--- src/rtl/xsw_pkg.sv ---
// xsw_pkg: shared types for the switch ingress slice.
// Burst FSM state enum and level-width helper.
package xsw_pkg;

  typedef enum logic [0:0] {
    IDLE  = 1'b0,
    BURST = 1'b1
  } state_t;

  // Occupancy counter must reach DEPTH itself, hence the extra bit.
  function automatic int lvl_w(input int depth);
    return $clog2(depth) + 1;
  endfunction

endpackage

--- src/rtl/xsw_if.sv ---
// xsw_if: upstream beat channel plus switch-port channel of one ingress.
// master drives vld_i/pld_i/gnt_o; slave (ingress) drives the rest.
interface xsw_if #(
  parameter int P = 10
);

  logic         vld_i;
  logic [P-1:0] pld_i;
  logic         gnt_i;
  logic         vld_o;
  logic [P-1:0] pld_o;
  logic         gnt_o;
  logic         ocy_o;
  logic         rel_o;

  modport master (
    output vld_i, pld_i, gnt_o,
    input  gnt_i, vld_o, pld_o, ocy_o, rel_o
  );

  modport slave (
    input  vld_i, pld_i, gnt_o,
    output gnt_i, vld_o, pld_o, ocy_o, rel_o
  );

endinterface

--- src/rtl/xsw_fifo.sv ---
// xsw_fifo: DEPTH-entry beat FIFO with wrapping pointers and level.
// Ports: push/wdata in, pop in, rdata = head, level/lvl_nxt/empty out.
module xsw_fifo
  import xsw_pkg::*;
#(
  parameter int P     = 10,
  parameter int DEPTH = 4
) (
  input  logic                      clk,
  input  logic                      rstn,
  input  logic                      push,
  input  logic [P-1:0]              wdata,
  input  logic                      pop,
  output logic [P-1:0]              rdata,
  output logic [lvl_w(DEPTH)-1:0]   level,
  output logic [lvl_w(DEPTH)-1:0]   lvl_nxt,
  output logic                      empty
);

  localparam int AW = $clog2(DEPTH);
  localparam int LW = lvl_w(DEPTH);

  logic [P-1:0]  mem [DEPTH];
  logic [AW-1:0] wptr;
  logic [AW-1:0] rptr;
  logic          full;
  logic          wr;
  logic          rd;

  assign full  = (level == LW'(DEPTH));
  assign empty = (level == '0);
  assign wr    = push & ~full;
  assign rd    = pop & ~empty;
  assign rdata = mem[rptr];

  always_comb begin
    lvl_nxt = level;
    unique case ({wr, rd})
      2'b10:   lvl_nxt = level + 1'b1;
      2'b01:   lvl_nxt = level - 1'b1;
      default: lvl_nxt = level;
    endcase
  end

  // Storage is deliberately left out of reset.
  always_ff @(posedge clk) begin
    if (wr) mem[wptr] <= wdata;
  end

  always_ff @(posedge clk or negedge rstn) begin
    if (!rstn) begin
      wptr  <= '0;
      rptr  <= '0;
      level <= '0;
    end else begin
      if (wr) wptr <= wptr + 1'b1;
      if (rd) rptr <= rptr + 1'b1;
      level <= lvl_nxt;
    end
  end

endmodule

--- src/rtl/xsw_ingress.sv ---
// xsw_ingress: buffers upstream beats and frames bursts for a switch port.
// Ports: clk, rstn, bus (xsw_if.slave), level = FIFO occupancy.
module xsw_ingress
  import xsw_pkg::*;
#(
  parameter int P       = 10,
  parameter int DEPTH   = 4,
  parameter int LEN_W   = 2,
  parameter int LEN_LSB = 0
) (
  input  logic                    clk,
  input  logic                    rstn,
  xsw_if.slave                    bus,
  output logic [lvl_w(DEPTH)-1:0] level
);

  localparam int LW = lvl_w(DEPTH);

  logic             gnt_q;
  logic             push;
  logic             pop;
  logic             empty;
  logic             vld;
  logic [P-1:0]     head;
  logic [LW-1:0]    lvl_nxt;
  logic [LEN_W-1:0] hd_len;
  logic             last;
  logic             ocy;
  logic             rel;

  state_t           state_q;
  state_t           state_d;
  logic [LEN_W-1:0] cnt_q;
  logic [LEN_W-1:0] cnt_d;
  logic [LEN_W-1:0] len_q;
  logic [LEN_W-1:0] len_d;

  assign push = bus.vld_i & gnt_q;
  assign vld  = ~empty;
  assign pop  = vld & bus.gnt_o;

  xsw_fifo #(
    .P     (P),
    .DEPTH (DEPTH)
  ) u_fifo (
    .clk     (clk),
    .rstn    (rstn),
    .push    (push),
    .wdata   (bus.pld_i),
    .pop     (pop),
    .rdata   (head),
    .level   (level),
    .lvl_nxt (lvl_nxt),
    .empty   (empty)
  );

  // Ready looks one cycle ahead so a full FIFO never sees a push.
  always_ff @(posedge clk or negedge rstn) begin
    if (!rstn) gnt_q <= 1'b0;
    else       gnt_q <= (lvl_nxt < LW'(DEPTH));
  end

  assign hd_len = head[LEN_LSB +: LEN_W];
  assign last   = (cnt_q == len_q);

  always_comb begin
    state_d = state_q;
    cnt_d   = cnt_q;
    len_d   = len_q;
    ocy     = 1'b0;
    rel     = 1'b0;
    unique case (state_q)
      IDLE: begin
        ocy = vld;
        rel = vld & (hd_len == '0);
        if (pop && hd_len != '0) begin
          state_d = BURST;
          cnt_d   = LEN_W'(1);
          len_d   = hd_len;
        end
      end
      BURST: begin
        rel = vld & last;
        if (pop) begin
          if (last) begin
            state_d = IDLE;
            cnt_d   = '0;
          end else begin
            cnt_d = cnt_q + 1'b1;
          end
        end
      end
    endcase
  end

  always_ff @(posedge clk or negedge rstn) begin
    if (!rstn) begin
      state_q <= IDLE;
      cnt_q   <= '0;
      len_q   <= '0;
    end else begin
      state_q <= state_d;
      cnt_q   <= cnt_d;
      len_q   <= len_d;
    end
  end

  assign bus.gnt_i = gnt_q;
  assign bus.vld_o = vld;
  assign bus.pld_o = head;
  assign bus.ocy_o = ocy;
  assign bus.rel_o = rel;

endmodule

--- src/flat_wrapper.sv ---
// flat-port wrapper written by rule: the top's interface ports become plain ports
module xsw_ingress_flat import xsw_pkg::*;
#(
  parameter int P       = 10,
  parameter int DEPTH   = 4,
  parameter int LEN_W   = 2,
  parameter int LEN_LSB = 0
)
  (clk, rstn, level, bus_vld_i, bus_pld_i, bus_gnt_o, bus_gnt_i, bus_vld_o, bus_pld_o, bus_ocy_o, bus_rel_o);
  xsw_if #(.P(P)) bus_i ();
  input  logic clk;
  input  logic rstn;
  output logic [lvl_w(DEPTH)-1:0] level;
  input wire logic [$bits(bus_i.vld_i)-1:0] bus_vld_i;
  input wire logic [$bits(bus_i.pld_i)-1:0] bus_pld_i;
  input wire logic [$bits(bus_i.gnt_o)-1:0] bus_gnt_o;
  output wire logic [$bits(bus_i.gnt_i)-1:0] bus_gnt_i;
  output wire logic [$bits(bus_i.vld_o)-1:0] bus_vld_o;
  output wire logic [$bits(bus_i.pld_o)-1:0] bus_pld_o;
  output wire logic [$bits(bus_i.ocy_o)-1:0] bus_ocy_o;
  output wire logic [$bits(bus_i.rel_o)-1:0] bus_rel_o;
  assign bus_i.vld_i = bus_vld_i;
  assign bus_i.pld_i = bus_pld_i;
  assign bus_i.gnt_o = bus_gnt_o;
  assign bus_gnt_i = bus_i.gnt_i;
  assign bus_vld_o = bus_i.vld_o;
  assign bus_pld_o = bus_i.pld_o;
  assign bus_ocy_o = bus_i.ocy_o;
  assign bus_rel_o = bus_i.rel_o;
  xsw_ingress #(.P(P), .DEPTH(DEPTH), .LEN_W(LEN_W), .LEN_LSB(LEN_LSB)) u_core (.clk(clk), .rstn(rstn), .bus(bus_i), .level(level));
endmodule
--- config.mk ---
export PLATFORM = ihp-sg13g2
export DESIGN_NAME = xsw_ingress_flat
export DESIGN_NICKNAME = d
export VERILOG_FILES = /design/src/rtl/xsw_pkg.sv /design/src/rtl/xsw_if.sv /design/src/rtl/xsw_fifo.sv /design/src/rtl/xsw_ingress.sv /design/src/flat_wrapper.sv
export SDC_FILE = /design/constraint.sdc
export NUM_CORES = 1
export LEC_CHECK = 0
export BUFFER_PORTS_ARGS = -buffer_cell sg13g2_buf_2
export CAP_MARGIN = 20
export CORE_MARGIN = 35
export CORE_UTILIZATION = 30
export DETAILED_ROUTE_END_ITERATION = 7
export PLACE_DENSITY = 0.56
export RECOVER_POWER = 50
export SLEW_MARGIN = 20
export SYNTH_ARGS = -nofsm -noshare
export SYNTH_HDL_FRONTEND = slang
export SYNTH_SLANG_ARGS = --single-unit
--- constraint.sdc ---
create_clock -name clk -period 2.8 [get_ports clk]
set_clock_uncertainty 0.15 [all_clocks]
set_input_delay 0.28 -clock clk [delete_from_list [all_inputs] [get_ports clk]]
set_output_delay 0.28 -clock clk [all_outputs]
set_load 0.01 [all_outputs]
==> impl_metrics.csv, run 1 <==
group,metric,value,unit
layout,diodes,0,
clock_tree,htreeDepth,3,
detailed_routing,drt_first_pass_iters,5,
worst_hold_path,holdPathEnd,"u_core.u_fifo.mem[2][9]",
timing,finalWorstPathRequiredPeriod,1820,ps
clock_tree,cts_hold_buf,0,
clock_tree,cts_tree,"built",
timing,hold_viol_final,0,
yosys,ys_ff_latch,53,
die,die_h,193,um
timing,slew_viol_final,0,
timing,tightest_slew,546,ps
detailed_routing,drtAntennaViolNets,0,
timing,fin_ws,982,ps
yosys,ys_dominant_reg_cell,"dfrbpq_1",
outcome,status,"complete, no violations",
detailed_routing,routed_wl,7540,um
clock_tree,cts.reportedPaths.clkPinSlew,50,ps
global_routing,overflow,0,
die,core-area,14400,um2
layout,synthToLayoutAreaGrowth,12.9,%
setup_path,r2r_cells,5,
clock_tree,cts_resized,0,
yosys,netlist-cell-type-count,28,
layout,final_area,5150,um2
pwr,peakVddDrop,4.04,mV
setup_path,crit_family,"flip-flops",
layout,multi_input_area,1750,um2
die,dieArea,37400,um2
detailed_routing,drc,0,
die,tap_cells,0,
layout,final_cell_mix,"53 x dfrbpq_1, 40 x mux2_1, 40 x tiehi, 24 x buf_2, 15 x buf_1",
timing,maxClockFrequency,550,MHz
layout,nets,282,
timing,setup_viol,0,
global_routing,grt_max_degree,9,
die,num_rows,31,
clock_tree,root_buffer,"buf_4",
detailed_routing,vias,1497,
layout,fillerInstances,930,
pwr,p_leak,596,nW
timing,fin_crit_sh,0.649,
placed_design,numPortBuffers,30,
run,drv_cap,0,
clock_tree,clock_latency,240,ps
placed_design,dpl_cell_area,5040,um2
worst_hold_path,min_path_type,"in -> reg",
setup_path,worst-path-max-fanout,8,
setup_path,timing_worst_setup_path_type,"reg -> out",
setup_path,cpPeakStageDelay,400,ps
detailed_routing,wl_per_cell,28.0,um
clock_tree,cts.sinks,53,
timing,finalSetupTns,0,ps
setup_path,crit_required,2370,ps
clock_tree,clk_path_buf_depth,2,
detailed_routing,viasPerCell,5.57,
layout,layout_commonest_cell,"dfrbpq_1",
pwr,pwr_density_cell,569,nW/um2
setup_path,path_cells,"mux4_1 -> nor3_1 -> nor2b_1 -> nor2_1 -> buf_2",
setup_path,start_kind,"flip-flop",
pwr,total_power,2.93,mW
setup_path,cp.arrival,1390,ps
yosys,syn_area,4560,um2
setup_path,critPathCaptureType,"primary output",
global_routing,grt.total_usage,0.0285,
placed_design,gp_congestion,0.482,
global_routing,grt_pass1_wl,11500,um
clock_tree,numCtsBuffers,9,
timing,drv_fanout,0,
setup_path,crit_buf_inv,1,
clock_tree,cts_setup_buffers,0,
timing,slew_headroom,0.782,
yosys,ys_warn_count,1,
yosys,syn_inst,187,
setup_path,crit-reg2reg-launch,"u_core.u_fifo.level[0]",
die,initial_core_util,0.317,
placed_design,hpwl,5790,um
worst_hold_path,hold_path_depth,2,
layout,register_area,2600,um2
layout,drive_gt1_frac,0.126,
setup_path,r2r_slack,1070,ps
die,die_w,193,um
global_routing,antenna_found_initial,0,
placed_design,pre_cts_slack,1180,ps
timing,rsz0062_at_grt,"false",
detailed_routing,drt-initial-drc-count,28,
yosys,synth_area_per_cell,24.4,um2
worst_hold_path,min_from,"bus_pld_i[9]",
setup_path,slowest_stage,"dfrbpq_1",
global_routing,grt_pass1_vias,1655,
die,io_pins,31,
yosys,ys_seq_area_frac,0.569,
setup_path,r2r_end,"u_core.u_fifo.mem[1][6]",
[stage by stage]
stage,hold slack (ps),util,std cells
final,104,0.358,269
after global placement,158,0.350,257
after CTS,94.0,0.360,269
after global routing,77.7,0.358,269
after floorplan,147,-,226
after detailed placement,160,0.350,257
[logic make-up (layout without fill, tap and decap cells)]
kind of cell    Yosys count  in the layout  synth area share
mux                      50             50             0.243
xor+xnor                  5              5            0.0159
other cells               1             40           0.00159
compound gates           21             21            0.0449
buf+inv                  15             58            0.0394
flops                    53             53             0.569
simple gates             42             42            0.0867
[synthesized netlist by cell type, drive strengths merged (2+ instances only)]
cell | count | area [um2]
nand2 | 11 | 83.5
nand2b | 4 | 36.3
inv | 7 | 38.1
or3 | 2 | 25.4
nor3 | 7 | 85.3
mux4 | 10 | 381
o21ai | 12 | 109
buf | 8 | 142
nor2b | 4 | 36.3
nand3 | 3 | 27.2
and2 | 2 | 18.1
a22oi | 3 | 32.5
nor2 | 5 | 36.3
a21oi | 5 | 50.8
xnor2 | 5 | 72.6
mux2 | 40 | 726
dfrbpq | 53 | 2600
[flip-flops by register name (all words and copies together), names as in the netlist]
name                 cells
u_core.u_fifo.mem       40
u_core.u_fifo.level      3
u_core.cnt_q             2
u_core.len_q             2
u_core.u_fifo.rptr       2
u_core.u_fifo.wptr       2
u_core.bus.gnt_i         1
u_core.state_q           1
[worst max-delay path by stage]
| stage | slack (ps) | startpoint | to | cells past startpoint |
|---|---|---|---|---|
| after global routing | 870 | u_core.u_fifo.rptr[0] | bus_rel_o | 5 |
| after floorplan | 1570 | u_core.u_fifo.rptr[0] | bus_rel_o | 5 |
| after CTS | 960 | u_core.u_fifo.rptr[0] | bus_rel_o | 5 |
| final | 980 | u_core.u_fifo.rptr[0] | bus_rel_o | 5 |
| after detailed placement | 1180 | bus_vld_i | u_core.u_fifo.mem[1][6] | 6 |
| after global placement | 1210 | bus_vld_i | u_core.u_fifo.mem[0][6] | 6 |
[final cells by class]
| cell class | count | share of cell area |
|---|---|---|
| inverters | 7 | 0.00740 |
| clock buffers | 9 | 0.0254 |
| repair buffers | 39 | 0.0634 |
| multi-input cells | 118 | 0.340 |
| flip-flops and latches | 53 | 0.504 |
| clock inverters | 3 | 0.00317 |
| tie cells | 40 | 0.0564 |
[worst reg2reg max path: cells and delay by family, from the launching register on]
family,cells,stage delay (ps)
multiplexers,1,200
buffers and inverters,2,450
AND/OR/NAND/NOR,1,460
AO/OA/AOI/OAI,1,160
flip-flops,1,190
[routing by layer]
metal,share of wire,global-route usage,routed length [um],up-vias
Metal1,-,-,-,848
Metal2,0.55,0.0723,4180,641
Metal3,0.44,0.0446,3340,8
Metal4,0.0034,0,26,0
Metal5,0,0,0,-
[where the power goes]
part | switching [mW] | internal [mW] | total (mW)
Clock | 0.165 | 0.122 | 0.288
Combinational | 0.381 | 0.557 | 0.939
Sequential | 0.172 | 1.53 | 1.70
Power figures use the tool's default switching activity.
==> run 2: changes to the inputs <==
Settings changed: ABC_AREA set to 1.
Clock period 2.8 ns to 1.8 ns, I/O delays scaled along.
==> run 2 against run 1 <==
  * Total power increased by 49%
  * Worst hold slack got worse by 73 ps
  * First-iteration DRC count increased by 100%
  * Sequential share of layout area decreased by 0.56 points
  * Critical path type unchanged
  * Largest power group unchanged
  * Highest routed layer unchanged
==> impl_metrics.csv, run 2 <==
group,metric,value,unit
outcome,status,"complete, no violations",
yosys,syn_inst,284,
yosys,syn_area,4560,um2
clock_tree,clock_latency,230,ps
die,io_pins,31,
detailed_routing,drc,0,
setup_path,start_kind,"flip-flop",
yosys,netlist-cell-type-count,24,
detailed_routing,route.metal4.wl,57,um
global_routing,antenna_found_initial,0,
placed_design,hpwl,6350,um
global_routing,overflow,0,
setup_path,crit_required,1470,ps
detailed_routing,viasPerCell,5.34,
clock_tree,numCtsBuffers,9,
yosys,synth_area_per_cell,16.0,um2
timing,rsz0062_at_grt,"false",
clock_tree,cts.sinks,53,
layout,final_cell_mix,"87 x nand2_1, 53 x dfrbpq_1, 43 x o21ai_1, 40 x tiehi, 25 x inv_1",
die,tap_cells,0,
layout,layout_commonest_cell,"nand2_1",
die,initial_core_util,0.316,
layout,synthToLayoutAreaGrowth,14.3,%
detailed_routing,drtAntennaViolNets,0,
timing,hold_viol_final,0,
die,die_h,193,um
timing,slew_viol_final,0,
pwr,total_power,4.36,mW
layout,fillerInstances,961,
detailed_routing,vias,1975,
die,num_rows,31,
placed_design,gp_congestion,0.497,
clock_tree,cts_tree,"built",
timing,tightest_slew,339,ps
timing,drv_fanout,0,
layout,nets,383,
pwr,p_leak,589,nW
global_routing,grt_pass1_vias,2053,
yosys,synth.area.top_cells,"dfrbpq_1 57%, nand2_1 14%, o21ai_1 8.6%, a21oi_1 4.0%, inv_1 2.5%",
yosys,ys_dominant_reg_cell,"dfrbpq_1",
detailed_routing,drt_first_pass_iters,4,
yosys,ys_ff_latch,53,
yosys,ys_seq_area_frac,0.570,
yosys,yosysMostFrequentCell,"nand2_1",
yosys,ys_warn_count,1,
die,core-area,14400,um2
layout,regMostFlops,"u_core.u_fifo.mem",
detailed_routing,metal2_length,4130,um
clock_tree,root_buffer,"buf_4",
die,dieArea,37300,um2
clock_tree,htreeDepth,3,
timing,maxClockFrequency,632,MHz
setup_path,critPathCaptureType,"primary output",
run,drv_cap,0,
global_routing,grt_max_degree,9,
detailed_routing,routed_wl,8130,um
yosys,synth_top_cell_area_share,0.570,
global_routing,grt.total_usage,0.0312,
setup_path,worst-path-max-fanout,8,
layout,diodes,0,
detailed_routing,wl_metal3,3950,um
detailed_routing,wl_per_cell,22.0,um
layout,top_regs,"u_core.u_fifo.mem: 40 flops, u_core.u_fifo.level: 3 flops",
pwr,peakVddDrop,14.4,mV
timing,fin_crit_sh,0.879,
setup_path,timing_worst_setup_path_type,"reg -> out",
timing,finalSetupTns,0,ps
die,die_w,193,um
clock_tree,cts_setup_buffers,0,
clock_tree,clk_path_buf_depth,2,
timing,slew_headroom,0.865,
pwr,pwr_density_cell,837,nW/um2
clock_tree,cts.reportedPaths.clkPinSlew,50,ps
yosys,ys_top_cells_by_count,"86 x nand2_1, 53 x dfrbpq_1, 43 x o21ai_1, 21 x inv_1, 20 x a21oi_1",
global_routing,grt_pass1_wl,12900,um
worst_hold_path,min_path_type,"in -> reg",
setup_path,cp.arrival,1250,ps
placed_design,numPortBuffers,30,
detailed_routing,drt-initial-drc-count,57,
timing,setup_viol,0,
layout,drive_gt1_frac,0.0973,
layout,largest_register_ff_count,40,
yosys,yosysTopAreaCell,"dfrbpq_1",
layout,post-route-util,0.362,
timing,finalWorstPathRequiredPeriod,1580,ps
[run 2: changes by cell type in the layout (fill, tap and decap cells not counted), sizes merged, moves of 3 or more]
| cell | previous run | this run |
|---|---|---|
| nand2 | 11 | 88 |
| a22oi | 3 | 8 |
| o21ai | 12 | 43 |
| mux2 | 40 | 0 |
| a21oi | 5 | 20 |
| mux4 | 10 | 0 |
| nand3 | 3 | 12 |
| buf | 48 | 57 |
| nor2b | 4 | 1 |
| inv | 10 | 27 |
| nor3 | 7 | 1 |
[run 2: critical path, cell delays in order, from the launching register on]
cell,delay (ps)
dfrbpq_1,290
inv_4,90
buf_2,130
nand2_1,50
nand3_1,70
nand2_1,80
nand2_1,120
a21oi_1,90
buf_2,100
[run 2: kinds of logic (layout without fill, tap and decap cells)]
family                    Yosys count  count (layout)  share of synthesized area
AOI/OAI and AO/OA                  71              71                      0.145
xor gates and xnor gates            7               7                     0.0223
buffers and inverters              38              85                     0.0665
DFF                                53              53                      0.570
other                               1              40                    0.00159
and+or+nand+nor                   114             114                      0.195
[run 2: through the flow]
stage / setup WS (ps) / instance area, um2 / hold WS, ps / std cells
2_1_floorplan: 743 / 4840 / 118 / 323
3_3_place_gp: 364 / 5080 / 129 / 357
3_5_place_dp: 340 / 5080 / 132 / 357
4_1_cts: 196 / 5240 / 15.1 / 370
5_1_grt: 46.7 / 5210 / 11.4 / 370
6_report: 218 / 5210 / 30.2 / 370
[run 2: area by class of cell]
type / instances / area, um2 / share of cell area
Clock buffer: 9 / 131 / 0.0251
Clock inverter: 3 / 16.3 / 0.00313
Inverter: 24 / 138 / 0.0265
Multi-Input combinational cell: 192 / 1630 / 0.313
Sequential cell: 53 / 2600 / 0.498
Tie cell: 40 / 290 / 0.0557
Timing Repair Buffer: 49 / 408 / 0.0784
[run 2: path summary, 6_finish.rpt]
| path | to | depth (start not counted) | slack [ps] | from |
|---|---|---|---|---|
| setup / recovery | bus_rel_o | 8 | 220 | u_core.u_fifo.rptr[0] |
| min in group asynchronous | u_core.cnt_q[1] | 2 | 350 | rstn |
| setup reg to reg | u_core.u_fifo.mem[0][6] | 7 | 240 | u_core.u_fifo.level[0] |
| hold reg to reg | u_core.u_fifo.mem[2][6] | 2 | 140 | u_core.u_fifo.mem[2][6] |
| hold / removal | u_core.u_fifo.mem[2][6] | 3 | 30 | bus_pld_i[6] |
| max in group asynchronous | u_core.len_q[0] | 4 | 710 | rstn |
[run 2: where the power goes]
group / switching, mW / internal [mW]
Combinational: 0.819 / 0.530
Sequential: 0.225 / 2.34
Clock: 0.255 / 0.190
Total: 1.30 / 3.06
[run 2: metal layers]
layer | track usage | vias up | share of wire
Metal5 | 0 | - | 0
Metal4 | 0 | 0 | 0.0070
Metal1 | - | 1103 | -
Metal3 | 0.0572 | 19 | 0.49
Metal2 | 0.0684 | 853 | 0.51
[run 2: timing repair]
action                                  4_1_cts  5_1_grt
hold buffers                                  1        0
gates resized for setup                       0        0
endpoints found under the setup margin        0        0
hold endpoints to repair                      2        0
